==> config.mk <==
export PLATFORM = ihp-sg13g2
export DESIGN_NAME = mc_mem_arbiter
export DESIGN_NICKNAME = d
export VERILOG_FILES = /design/src/rtl/mc_arb_pkg.sv /design/src/rtl/mc_rr_pick.sv /design/src/rtl/mc_mem_arbiter.sv
export SDC_FILE = /design/constraint.sdc
export NUM_CORES = 1
export LEC_CHECK = 0
export BUFFER_PORTS_ARGS = -buffer_cell sg13g2_buf_4
export CAP_MARGIN = 15
export CORE_ASPECT_RATIO = 0.7
export CORE_MARGIN = 22
export CORE_UTILIZATION = 42
export CTS_CLUSTER_DIAMETER = 40
export CTS_CLUSTER_SIZE = 4
export DETAILED_ROUTE_END_ITERATION = 16
export GPL_ROUTABILITY_DRIVEN = 1
export HOLD_SLACK_MARGIN = 0.03
export PLACE_DENSITY_LB_ADDON = 0.3
export SLEW_MARGIN = 20
export SYNTH_ARGS = -nofsm -noshare
export SYNTH_HDL_FRONTEND = slang
export SYNTH_HIERARCHICAL = 1
export SYNTH_SLANG_ARGS = --single-unit
==> constraint.sdc <==
create_clock -name clk -period 1.45 [get_ports clk]
set_input_delay 0.29 -clock clk [delete_from_list [all_inputs] [get_ports clk]]
set_output_delay 0.29 -clock clk [all_outputs]
set_load 0.03 [all_outputs]
==> src/rtl/mc_arb_pkg.sv <==
// Shared types and constants for the MyComputer data-RAM arbiter.
// Supports the MC_ARB_LOCK_EN build option of mc_mem_arbiter.
package mc_arb_pkg;

   typedef enum logic [1:0] {
      S_IDLE = 2'd0,
      S_MEM  = 2'd1,
      S_RESP = 2'd2
   } state_t;

   localparam int unsigned DEF_AW   = 8;
   localparam int unsigned DEF_DW   = 16;
   localparam int unsigned NREQ_MIN = 2;
   localparam int unsigned NREQ_MAX = 4;
   localparam int unsigned PTR_W    = 2;

   // One-hot (up to NREQ_MAX wide) to binary master index.
   function automatic logic [PTR_W-1:0] oh2idx(input logic [NREQ_MAX-1:0] oh);
      oh2idx = '0;
      for (int i = 0; i < int'(NREQ_MAX); i++) begin
         if (oh[i]) oh2idx = PTR_W'(i);
      end
   endfunction

endpackage

==> src/rtl/mc_rr_pick.sv <==
// Rotating-priority encoder: first requester after ptr (mod NREQ) wins.
module mc_rr_pick
   import mc_arb_pkg::*;
#(
   parameter int unsigned NREQ = 3
) (
   input  logic [NREQ-1:0]  req,
   input  logic [PTR_W-1:0] ptr,
   output logic [NREQ-1:0]  win,
   output logic             valid
);

   localparam int unsigned IW = (NREQ > 2) ? 2 : 1;

   logic [IW-1:0] j;

   always_comb begin
      win   = '0;
      valid = 1'b0;
      j     = '0;
      for (int unsigned k = 1; k <= NREQ; k++) begin
         j = IW'((32'(ptr) + k) % NREQ);
         if (!valid && req[j]) begin
            win[j] = 1'b1;
            valid  = 1'b1;
         end
      end
   end

endmodule

==> src/rtl/mc_mem_arbiter.sv <==
// Round-robin arbiter serialising NREQ masters onto one single-port data RAM.
// Define MC_ARB_LOCK_EN to add the lock port (owner may keep the grant).
module mc_mem_arbiter
   import mc_arb_pkg::*;
#(
   parameter int unsigned NREQ = 3,
   parameter int unsigned AW   = DEF_AW,
   parameter int unsigned DW   = DEF_DW
) (
   input  logic               clk,
   input  logic               rst_n,
   input  logic [NREQ-1:0]    req,
   input  logic [NREQ-1:0]    we,
   input  logic [NREQ*AW-1:0] addr,
   input  logic [NREQ*DW-1:0] wdata,
`ifdef MC_ARB_LOCK_EN
   input  logic [NREQ-1:0]    lock,
`endif
   output logic [NREQ-1:0]    ack,
   output logic [DW-1:0]      rdata,
   output logic [NREQ-1:0]    gnt,
   output logic [AW-1:0]      mem_addr,
   output logic               mem_we,
   output logic [DW-1:0]      mem_wdata,
   input  logic [DW-1:0]      mem_rdata
);

   state_t           state, state_d;
   logic [PTR_W-1:0] ptr, ptr_d, own, own_d, win_idx;
   logic [NREQ-1:0]  pick_win, win, gnt_d, ack_d;
   logic             pick_valid, win_valid;
   logic [AW-1:0]    mem_addr_d;
   logic             mem_we_d;
   logic [DW-1:0]    mem_wdata_d;
`ifdef MC_ARB_LOCK_EN
   logic             locked, locked_d;
`endif

   mc_rr_pick #(.NREQ(NREQ)) u_pick (
      .req   (req),
      .ptr   (ptr),
      .win   (pick_win),
      .valid (pick_valid)
   );

   // A locked previous owner that still requests overrides the rotation.
   always_comb begin
      win       = pick_win;
      win_valid = pick_valid;
`ifdef MC_ARB_LOCK_EN
      if (locked && |(req & (NREQ'(1) << own))) begin
         win       = NREQ'(1) << own;
         win_valid = 1'b1;
      end
`endif
      win_idx = oh2idx(NREQ_MAX'(win));
   end

   always_ff @(posedge clk or negedge rst_n) begin
      if (!rst_n) begin
         state     <= S_IDLE;
         ptr       <= PTR_W'(NREQ - 1);
         own       <= '0;
         gnt       <= '0;
         ack       <= '0;
         mem_addr  <= '0;
         mem_we    <= 1'b0;
         mem_wdata <= '0;
`ifdef MC_ARB_LOCK_EN
         locked    <= 1'b0;
`endif
      end else begin
         state     <= state_d;
         ptr       <= ptr_d;
         own       <= own_d;
         gnt       <= gnt_d;
         ack       <= ack_d;
         mem_addr  <= mem_addr_d;
         mem_we    <= mem_we_d;
         mem_wdata <= mem_wdata_d;
`ifdef MC_ARB_LOCK_EN
         locked    <= locked_d;
`endif
      end
   end

   always_comb begin
      state_d = state;
      case (state)
         S_IDLE:  if (win_valid) state_d = S_MEM;
         S_MEM:   state_d = S_RESP;
         S_RESP:  state_d = S_IDLE;
         default: state_d = S_IDLE;
      endcase
   end

   always_comb begin
      gnt_d       = gnt;
      ack_d       = '0;
      mem_addr_d  = mem_addr;
      mem_we_d    = 1'b0;
      mem_wdata_d = mem_wdata;
      ptr_d       = ptr;
      own_d       = own;
`ifdef MC_ARB_LOCK_EN
      locked_d    = locked;
`endif
      case (state)
         S_IDLE: begin
            if (win_valid) begin
               gnt_d       = win;
               own_d       = win_idx;
               mem_addr_d  = addr[int'(win_idx)*AW +: AW];
               mem_we_d    = |(we & win);
               mem_wdata_d = wdata[int'(win_idx)*DW +: DW];
`ifdef MC_ARB_LOCK_EN
               locked_d    = 1'b0;
`endif
            end
         end
         S_MEM: ack_d = gnt;
         S_RESP: begin
            gnt_d = '0;
`ifdef MC_ARB_LOCK_EN
            locked_d = |(lock & gnt);
            if (!(|(lock & gnt))) ptr_d = own;
`else
            ptr_d = own;
`endif
         end
         default: gnt_d = '0;
      endcase
   end

   // RAM data lands in the RESP cycle itself, so it is passed through gated by ack.
   assign rdata = (|ack) ? mem_rdata : '0;

endmodule
==> impl_metrics.toml, run 1 <==
[drt]
firstDrtPassIters = 4
drt_wl_total_mm = 10.8
post_drt_wl_per_cell_um = 31.2
wl_metal3_mm = 5.58
wl_metal4_um = 82
vias_per_cell = 5.29
wirelength_metal2_mm = 5.09
ant_nets = 0
drc = 0
vias = 1830
drt_iter0_markers = 43

[logic_synthesis]
yosysUniqueCellTypes = 21
avgSynthCellArea_um2 = 22.5
syn_area_mm2 = 0.00398
synthesis.nets = 273
ys_ff_latch = 37
post-synth-top-area-cell = "dfrbpq_1"
ys_seq_area_share_pct = 45.6
synth_top_area_share_pct = 45.6
synthCells = 177
synth_warnings = 4
synthTopCellsByArea = "dfrbpq_1 46%, mux2_1 31%, buf_16 5.7%"

[clocking]
cts_setup_buffers = 0
cts_buffer_depth = 2
cts_hold_buf = 0
cts_buffers = 9
cts.sinks = 37
cts_max_level = 3
cts.clk_slew.worst_paths_ns = 0.04
cts_tree = "done"
clock_latency_ns = 0.22
clock-root-buffer = "buf_4"
cts_resized = 0

[critical_path]
r2r_setup_slack_ns = 0.13
rr_endpoint = "mem_wdata[4]$_DFFE_PN0P_"
rr_worst_depth = 8
cp_max_fo = 5
r2r-start = "ptr[1]$_DFFE_PN1P_"
cp-start-kind = "flop"
cp_data_arrival_time_ns = 1.43
worstSetupPathType = "reg -> reg"
cp-end-kind = "flop"
critPathRequiredTime_ns = 1.56

[grt]
grt.overflow.total = 0
grt_start_max_net_pins = 9
grt_pass1_vias = 2071
grt_pass1_wl_mm = 16.2
grt_usage_pct = 7.55
antenna_found_initial = 0

[floorplan]
start_util_pct = 43.1
die-area_mm2 = 0.0201
die_w_um = 160
ios = 143
coreArea_mm2 = 0.00922
num_tap_cells = 0
chipHeight_um = 125
rows = 21

[worst_hold_path]
whs_path_depth = 1
min-delay-start = "own[1]$_DFFE_PN0P_"
hp-class = "reg -> reg"
holdPathEnd = "ptr[1]$_DFFE_PN1P_"

[placement]
port_buffers = 142
place.gp.congestion = 0.670
dp_hpwl_mm = 9.61

[run]
maxCapViolations = 0

[layout]
final_layout_size_suffix_gt1_share_pct = 49.4
insertedDiodeCount = 0
area_growth_syn_to_layout_pct = 55.3
final_common_cell = "buf_4"
fin_util_pct = 67.0
final_cell_mix = "154 x buf_4, 68 x mux2_1, 37 x dfrbpq_1, 21 x nor2b_1, 15 x buf_1"
final_nets = 441

[power]
p_per_area_mw_per_mm2 = 848
ir_drop_v = 0.0180
p_leak_nw = 253

[timing]
finalSetupTns_ns = 0
hold_ws_ns = 0.282
fanout_violations = 0
worst_pin_slew_ns = 0.224
hold_violations = 0
period_minus_slack_ns = 1.32
skew_ns = 0.00434
setup_viol = 0
drv_slew = 0
rsz0062_at_grt = "false"
fmax_mhz = 755
final.period_utilization_pct = 91.4
relSlewSlack_pct = 91.0

[outcome]
status = "finished clean"
-- stage by stage --
step / area [µm²] / cells / total power, W / setup WS [ns]
3_5_place_dp: 6030 / 334 / 0.00483 / 0.0242
4_1_cts: 6180 / 346 / 0.00529 / 0.137
5_1_grt: 6180 / 346 / 0.00550 / 0.0434
2_1_floorplan: 3980 / 177 / 0.00396 / 0.0852
6_report: 6180 / 346 / 0.00524 / 0.125
3_3_place_gp: 6030 / 334 / 0.00478 / 0.0420
-- power breakdown --
group / total (W) / internal [W] / switching (W)
registers: 0.00222 / 0.00204 / 0.000180
logic: 0.00255 / 0.00142 / 0.00113
clock network: 0.000464 / 0.000233 / 0.000230
-- critical path, cell delays in order, from the launching register on --
cell and delay, ns:
dfrbpq_1 0.18, inv_1 0.07, nor2b_1 0.06, a221oi_1 0.19, buf_1 0.18, buf_8 0.12
mux2_2 0.17, mux2_1 0.12, mux2_1 0.11
-- synthesized netlist by cell type --
master    count
a21oi_1       4
a221oi_1      3
and2_1        5
buf_1         1
buf_16        5
buf_2         1
buf_4         2
buf_8         1
dfrbpq_1     37
inv_1         5
mux2_1       68
mux2_2        7
nand2_1       9
nand2b_1      1
nand2b_2      1
nand3_1       1
nor2_2        1
nor2b_1      21
nor3_2        1
o21ai_1       2
or2_1         1
-- kinds of logic (layout without fill, tap and decap cells) --
logic type,Yosys count,in the layout,share of synthesized area [%]
mux,75,75,34.5
simple gates,41,41,9.31
flops,37,37,45.6
buf+inv,15,184,8.12
compound gates,9,9,2.46
-- per-layer routing --
| metal | share of wire, % | GRT usage (%) |
|---|---|---|
| Metal5 | 0.45 | 0 |
| Metal4 | 0.76 | 0.0460 |
| Metal2 | 47 | 17.1 |
| Metal3 | 52 | 13.4 |
-- state kept, by name, indices dropped and copies added (netlist names) --
signal     count
mem_addr       8
own            2
ptr            2
gnt            3
mem_we         1
mem_wdata     16
state          2
ack            3
-- worst max-delay path by stage --
stage	start	endpoint	slack (ns)
finish	ptr[1]$_DFFE_PN1P_	mem_wdata[4]$_DFFE_PN0P_	0.13
global placement	req[0]	mem_wdata[15]$_DFFE_PN0P_	0.04
floorplan	req[2]	mem_addr[7]$_DFFE_PN0P_	0.09
CTS	ptr[1]$_DFFE_PN1P_	mem_wdata[4]$_DFFE_PN0P_	0.14
detailed placement	req[0]	mem_wdata[4]$_DFFE_PN0P_	0.02
global route	ptr[1]$_DFFE_PN1P_	mem_wdata[10]$_DFFE_PN0P_	0.04
-- cell type report --
type	count	area [µm²]
Clock inverter	3	16.3
Sequential cell	37	1810
Fill cell	437	3040
Multi-Input combinational cell	125	1840
Timing Repair Buffer	167	2350
Clock buffer	9	131
Inverter	5	27.2
(Power assumes the default switching activity.)
==> inputs of run 2 (changes only) <==
ABC_AREA = 1   (was default)
CORE_UTILIZATION = 43   (was 42)
==> impl_metrics.toml, run 2 <==
[floorplan]
die_w_um = 166
num_tap_cells = 0
coreArea_mm2 = 0.0101
ios = 143
die-area_mm2 = 0.0215
rows = 22
chipHeight_um = 130
start_util_pct = 44.3

[grt]
grt_start_max_net_pins = 9
grt_pass1_vias = 2738
antenna_found_initial = 0
grt_usage_pct = 7.97
grt.overflow.total = 0
grt_pass1_wl_mm = 18.8

[layout]
reg_top3 = "mem_wdata (16), mem_addr (8)"
insertedDiodeCount = 0
final_cell_mix = "155 x buf_4, 135 x nand2_1, 35 x dfrbpq_1, 34 x buf_1, 33 x nor2_2"
final-seq-area_mm2 = 0.00182
stdcell_count = 531
final_nets = 626
top_register = "mem_wdata"
final_common_cell = "buf_4"
area_growth_syn_to_layout_pct = 55.7
stdcell_area_mm2 = 0.00699
fillers = 501
largest_reg_flops = 16
multiInputGateArea_mm2 = 0.00228
final_layout_size_suffix_gt1_share_pct = 41.1

[placement]
dpl_cell_area_mm2 = 0.00664
dp_cells = 506
dp_hpwl_mm = 10.9
place.gp.congestion = 0.616
port_buffers = 142

[timing]
final.period_utilization_pct = 96.2
fanout_violations = 0
finalSetupTns_ns = 0
hold_violations = 0
drv_slew = 0
worst_pin_slew_ns = 0.234
fmax_mhz = 717
setup_viol = 0
rsz0062_at_grt = "true"
period_minus_slack_ns = 1.39
skew_ns = 0.00434
relSlewSlack_pct = 90.7

[clocking]
cts_buffer_depth = 2
clock_latency_ns = 0.23
cts_max_level = 3
cts_tree = "done"
clock-root-buffer = "buf_4"
cts_buffers = 9
cts.clk_slew.worst_paths_ns = 0.04
cts.sinks = 37

[drt]
vias_per_cell = 5.09
firstDrtPassIters = 4
ant_nets = 0
vias = 2701
drt_wl_total_mm = 13.1
drc = 0
drt_iter0_markers = 130
post_drt_wl_per_cell_um = 24.8

[critical_path]
slowest_stage = "dfrbpq_2"
cpMostUsedCell = "nand2_2"
cp-end-kind = "flop"
worstPathBufferInverterCount = 4
slowest_delay_ns = 0.22
cp_top_family = "simple AND/OR/NAND/NOR gates"
worstSetupPathType = "reg -> reg"
cp_data_arrival_time_ns = 1.51
crit_chain = "buf_1 > nand2_2 > nor2_2 > nor2_2 > nand2_2 > nand2_2 > nor2b_1 > nor2b_1 > nand2_2 > inv_4 > buf_16 > buf_1 > nand3_1 > nand2_1 > nand2_1"
cp_max_fo = 8
critPathRequiredTime_ns = 1.56
cp-start-kind = "flop"

[logic_synthesis]
synth_common_cells = "142 x nand2_1, 37 x dfrbpq_1, 35 x nor2_1, 31 x nand3_1"
synth_compound_area_share_pct = 1.62
synthCells = 343
yosysMostFrequentCell = "nand2_1"
ys_seq_area_share_pct = 40.4
ys_ff_latch = 37
synthMuxAreaShare_pct = 0.404
synthXorXnorAreaFrac_pct = 0.646
synth_warnings = 4
syn_area_mm2 = 0.00449
post-synth-top-area-cell = "dfrbpq_1"
synthFlopType = "dfrbpq_1"
yosys.area_share.simple_pct = 46.8
synthTopCellsByArea = "dfrbpq_1 40%, nand2_1 23%, nand3_1 6.3%"
synth_top_area_share_pct = 40.4
synthesis.nets = 439
avgSynthCellArea_um2 = 13.1
synth_comb_area_leader = "simple AND/OR/NAND/NOR gates"
yosysUniqueCellTypes = 21

[outcome]
status = "finished clean"

[run]
maxCapViolations = 0

[power]
p_leak_nw = 263
ir_drop_v = 0.0131
p_per_area_mw_per_mm2 = 1020

[worst_hold_path]
hp-class = "in -> async"
[run 2: routing by layer]
layer / wire, µm / share of wire, % / global-route usage [%]
Metal3: 6390 / 49 / 13.8
Metal5: 0 / 0 / 0
Metal4: 314 / 2.4 / 0.111
Metal2: 6440 / 49 / 18.7
[run 2: logic make-up (layout without fill, tap and decap cells)]
group / after synthesis / after routing
flip-flops: 37 / 37
buffers and inverters: 34 / 222
AND/OR/NAND/NOR: 261 / 261
multiplexers: 1 / 1
XOR/XNOR: 2 / 2
AO/OA/AOI/OAI: 8 / 8
[run 2: cell type report]
cell class,instances,share of cell area [%]
repair buffers,193,37.7
multi-input cells,272,32.6
flip-flops and latches,37,26.0
clock buffers,9,1.87
inverters,17,1.58
clock inverters,3,0.234
[run 2: path summary, 6_finish.rpt]
kind,cells after the start,slack (ns),end,from
min in group clk,3,0.28,mem_we$_DFF_PN0_,we[0]
hold / removal,1,0.27,mem_wdata[6]$_DFFE_PN0P_,rst_n
hold reg to reg,2,0.29,ack[2]$_DFF_PN0_,gnt[2]$_DFFE_PN0P_
max in group asynchronous,2,0.88,mem_wdata[8]$_DFFE_PN0P_,rst_n
setup / recovery,15,0.06,mem_wdata[6]$_DFFE_PN0P_,ptr[0]$_DFFE_PN0P_
setup reg to reg,15,0.06,mem_wdata[6]$_DFFE_PN0P_,ptr[0]$_DFFE_PN0P_
[run 2: report_power, final]
group | switching, W | internal (W)
sequential | 0.000181 | 0.00207
clock | 0.000235 | 0.000233
combinational | 0.00237 | 0.00202
total | 0.00279 | 0.00432
[run 2: per-stage QoR]
step	hold slack [ns]	worst slack (ns)	util [%]	power [W]
3_5_place_dp	0.277	-0.0462	65.4	0.00631
6_report	0.268	0.0554	69.0	0.00711
2_1_floorplan	0.258	0.208	-	0.00499
3_3_place_gp	0.281	0.0299	65.4	0.00621
5_1_grt	0.253	-0.0625	69.0	0.00760
4_1_cts	0.258	0.0146	67.0	0.00680
[run 2: repair_timing]
action	in CTS	in global routing
pin swaps	1	16
cloned	0	0
endpoints found under the setup margin	22	26
setup buffers	1	13
hold buffers	0	0
resized for setup	3	32
==> inputs of run 3 (changes only) <==
CORE_UTILIZATION = 44   (was 43)
CTS_BUF_LIST = sg13g2_buf_8   (was default)
==> impl_metrics.toml, run 3 (synthesized netlist as in run 2, its figures left out) <==
[outcome]
status = "finished with violations"
failed_checks = "setup timing"

[critical_path]
cp-end-kind = "flop"
cp_top_family = "buffers and inverters"
crit_chain = "inv_1 > nand3_1 > buf_1 > buf_1 > buf_1 > buf_1 > buf_1 > buf_1 > buf_1 > buf_1 > buf_1 > nor2b_1 > nand2_1 > inv_1 > o21ai_1"
cp_data_arrival_time_ns = 1.51
worstSetupPathType = "reg -> reg"
cp_max_fo = 5
worstPathBufferInverterCount = 11
cpMostUsedCell = "buf_1"
cp-start-kind = "flop"
critPathRequiredTime_ns = 1.49
slowest_delay_ns = 0.20
slowest_stage = "dfrbpq_2"

[clocking]
cts.sinks = 37
cts_buffer_depth = 2
clock-root-buffer = "buf_8"
cts_buffers = 9
cts_max_level = 3
cts.clk_slew.worst_paths_ns = 0.03
cts_tree = "done"
clock_latency_ns = 0.17

[timing]
worst_pin_slew_ns = 0.222
fmax_mhz = 682
finalSetupTns_ns = -0.0153
setup_slack_ns = -0.0153
skew_ns = 0.00210
fanout_violations = 0
final.period_utilization_pct = 101
hold_ws_ns = 0.289
relSlewSlack_pct = 91.2
period_minus_slack_ns = 1.47
hold_violations = 0
rsz0062_at_grt = "true"
setup_viol = 1
drv_slew = 0

[placement]
pre_cts_slack_ns = -0.0476
place.gp.congestion = 0.588
port_buffers = 142
dp_hpwl_mm = 10.7

[power]
clock_power_share_pct = 10.1
p_sw_share_pct = 38.2
ir_drop_v = 0.0152
switchingPower_w = 0.00281
pwr-share-seq_pct = 30.8
combPwrFrac_pct = 59.1
power.total_w = 0.00735
p_leak_nw = 254
p_per_area_mw_per_mm2 = 1040
p_int_w = 0.00454

[drt]
drt_wl_total_mm = 12.9
post_drt_wl_per_cell_um = 24.2
vias_per_cell = 5.11
ant_nets = 0
drt_iter0_markers = 117
drc = 0
vias = 2726
firstDrtPassIters = 4

[grt]
grt_pass1_wl_mm = 18.6
grt_pass1_vias = 2841
grt_start_max_net_pins = 9
grt.overflow.total = 0
antenna_found_initial = 0
grt_usage_pct = 8.00

[layout]
fin_util_pct = 70.5
top_register = "mem_wdata"
fillers = 478
reg_top3 = "mem_wdata (16), mem_addr (8)"
insertedDiodeCount = 0
largest_reg_flops = 16
final_layout_size_suffix_gt1_share_pct = 40.0
final_common_cell = "buf_4"
area_growth_syn_to_layout_pct = 57.3
final_nets = 628
final_cell_mix = "146 x buf_4, 136 x nand2_1, 35 x dfrbpq_1, 35 x buf_1"

[floorplan]
die_w_um = 165
chipHeight_um = 129
start_util_pct = 44.8
die-area_mm2 = 0.0212
num_tap_cells = 0
ios = 143
coreArea_mm2 = 0.0100
rows = 22

[worst_hold_path]
hp-class = "reg -> reg"

[run]
maxCapViolations = 0
==> run 3: path summary, 6_finish.rpt <==
| check | depth (start not counted) | endpoint | startpoint | slack, ns |
|---|---|---|---|---|
| hold / removal | 1 | ack[0]$_DFF_PN0_ | gnt[0]$_DFFE_PN0P_ | 0.29 |
| max in group asynchronous | 2 | ptr[1]$_DFFE_PN1P_ | rst_n | 0.83 |
| min in group asynchronous | 2 | mem_addr[5]$_DFFE_PN0P_ | rst_n | 0.45 |
| setup / recovery | 15 | gnt[0]$_DFFE_PN0P_ | ptr[0]$_DFFE_PN0P_ | -0.02 |
| hold reg to reg | 1 | ack[0]$_DFF_PN0_ | gnt[0]$_DFFE_PN0P_ | 0.29 |
| setup reg to reg | 15 | gnt[0]$_DFFE_PN0P_ | ptr[0]$_DFFE_PN0P_ | -0.02 |
==> run 3: power groups by stage <==
stage          Sequential, W  Combinational, W  Clock, W
3_5_place_dp         0.00226           0.00392         0
3_3_place_gp         0.00226           0.00385         0
2_1_floorplan        0.00254           0.00245         0
4_1_cts              0.00226           0.00395  0.000758
5_1_grt              0.00229           0.00475  0.000790
6_report             0.00226           0.00434  0.000745
==> run 3: worst reg2reg max path, delay by kind of cell (launching register included) <==
family,cells,stage delay [ns]
AOI/OAI and AO/OA,1,0.08
buffers and inverters,11,0.78
DFF,1,0.20
and+or+nand+nor,3,0.28
==> run 3: metrics by stage <==
step                      instance area (µm²)  instances
after CTS                                6830        519
after global routing                     7060        533
after global placement                   6590        506
after detailed placement                 6590        506
final                                    7060        533
after floorplan                          4490        343
==> run 3: routing by layer <==
| metal | up-vias | track usage [%] | routed length (µm) |
|---|---|---|---|
| Metal5 | - | 0 | 0 |
| Metal4 | 0 | 0.111 | 383 |
| Metal3 | 71 | 14.3 | 6430 |
| Metal2 | 1194 | 18.0 | 6090 |
| Metal1 | 1461 | - | - |
==> run 3: final cells by class <==
type | instances | area (µm²) | area share (%)
multi-input cells | 272 | 2260 | 32.0
inverters | 17 | 118 | 1.67
flip-flops and latches | 37 | 1820 | 25.7
clock buffers | 9 | 212 | 3.01
repair buffers | 195 | 2640 | 37.4
clock inverters | 3 | 16.3 | 0.231
==> run 3: timing repair <==
action,CTS,global route
endpoints found under the setup margin,10,26
resized for setup,2,26
pin swaps,1,17
setup buffers,1,14
hold buffers,0,0
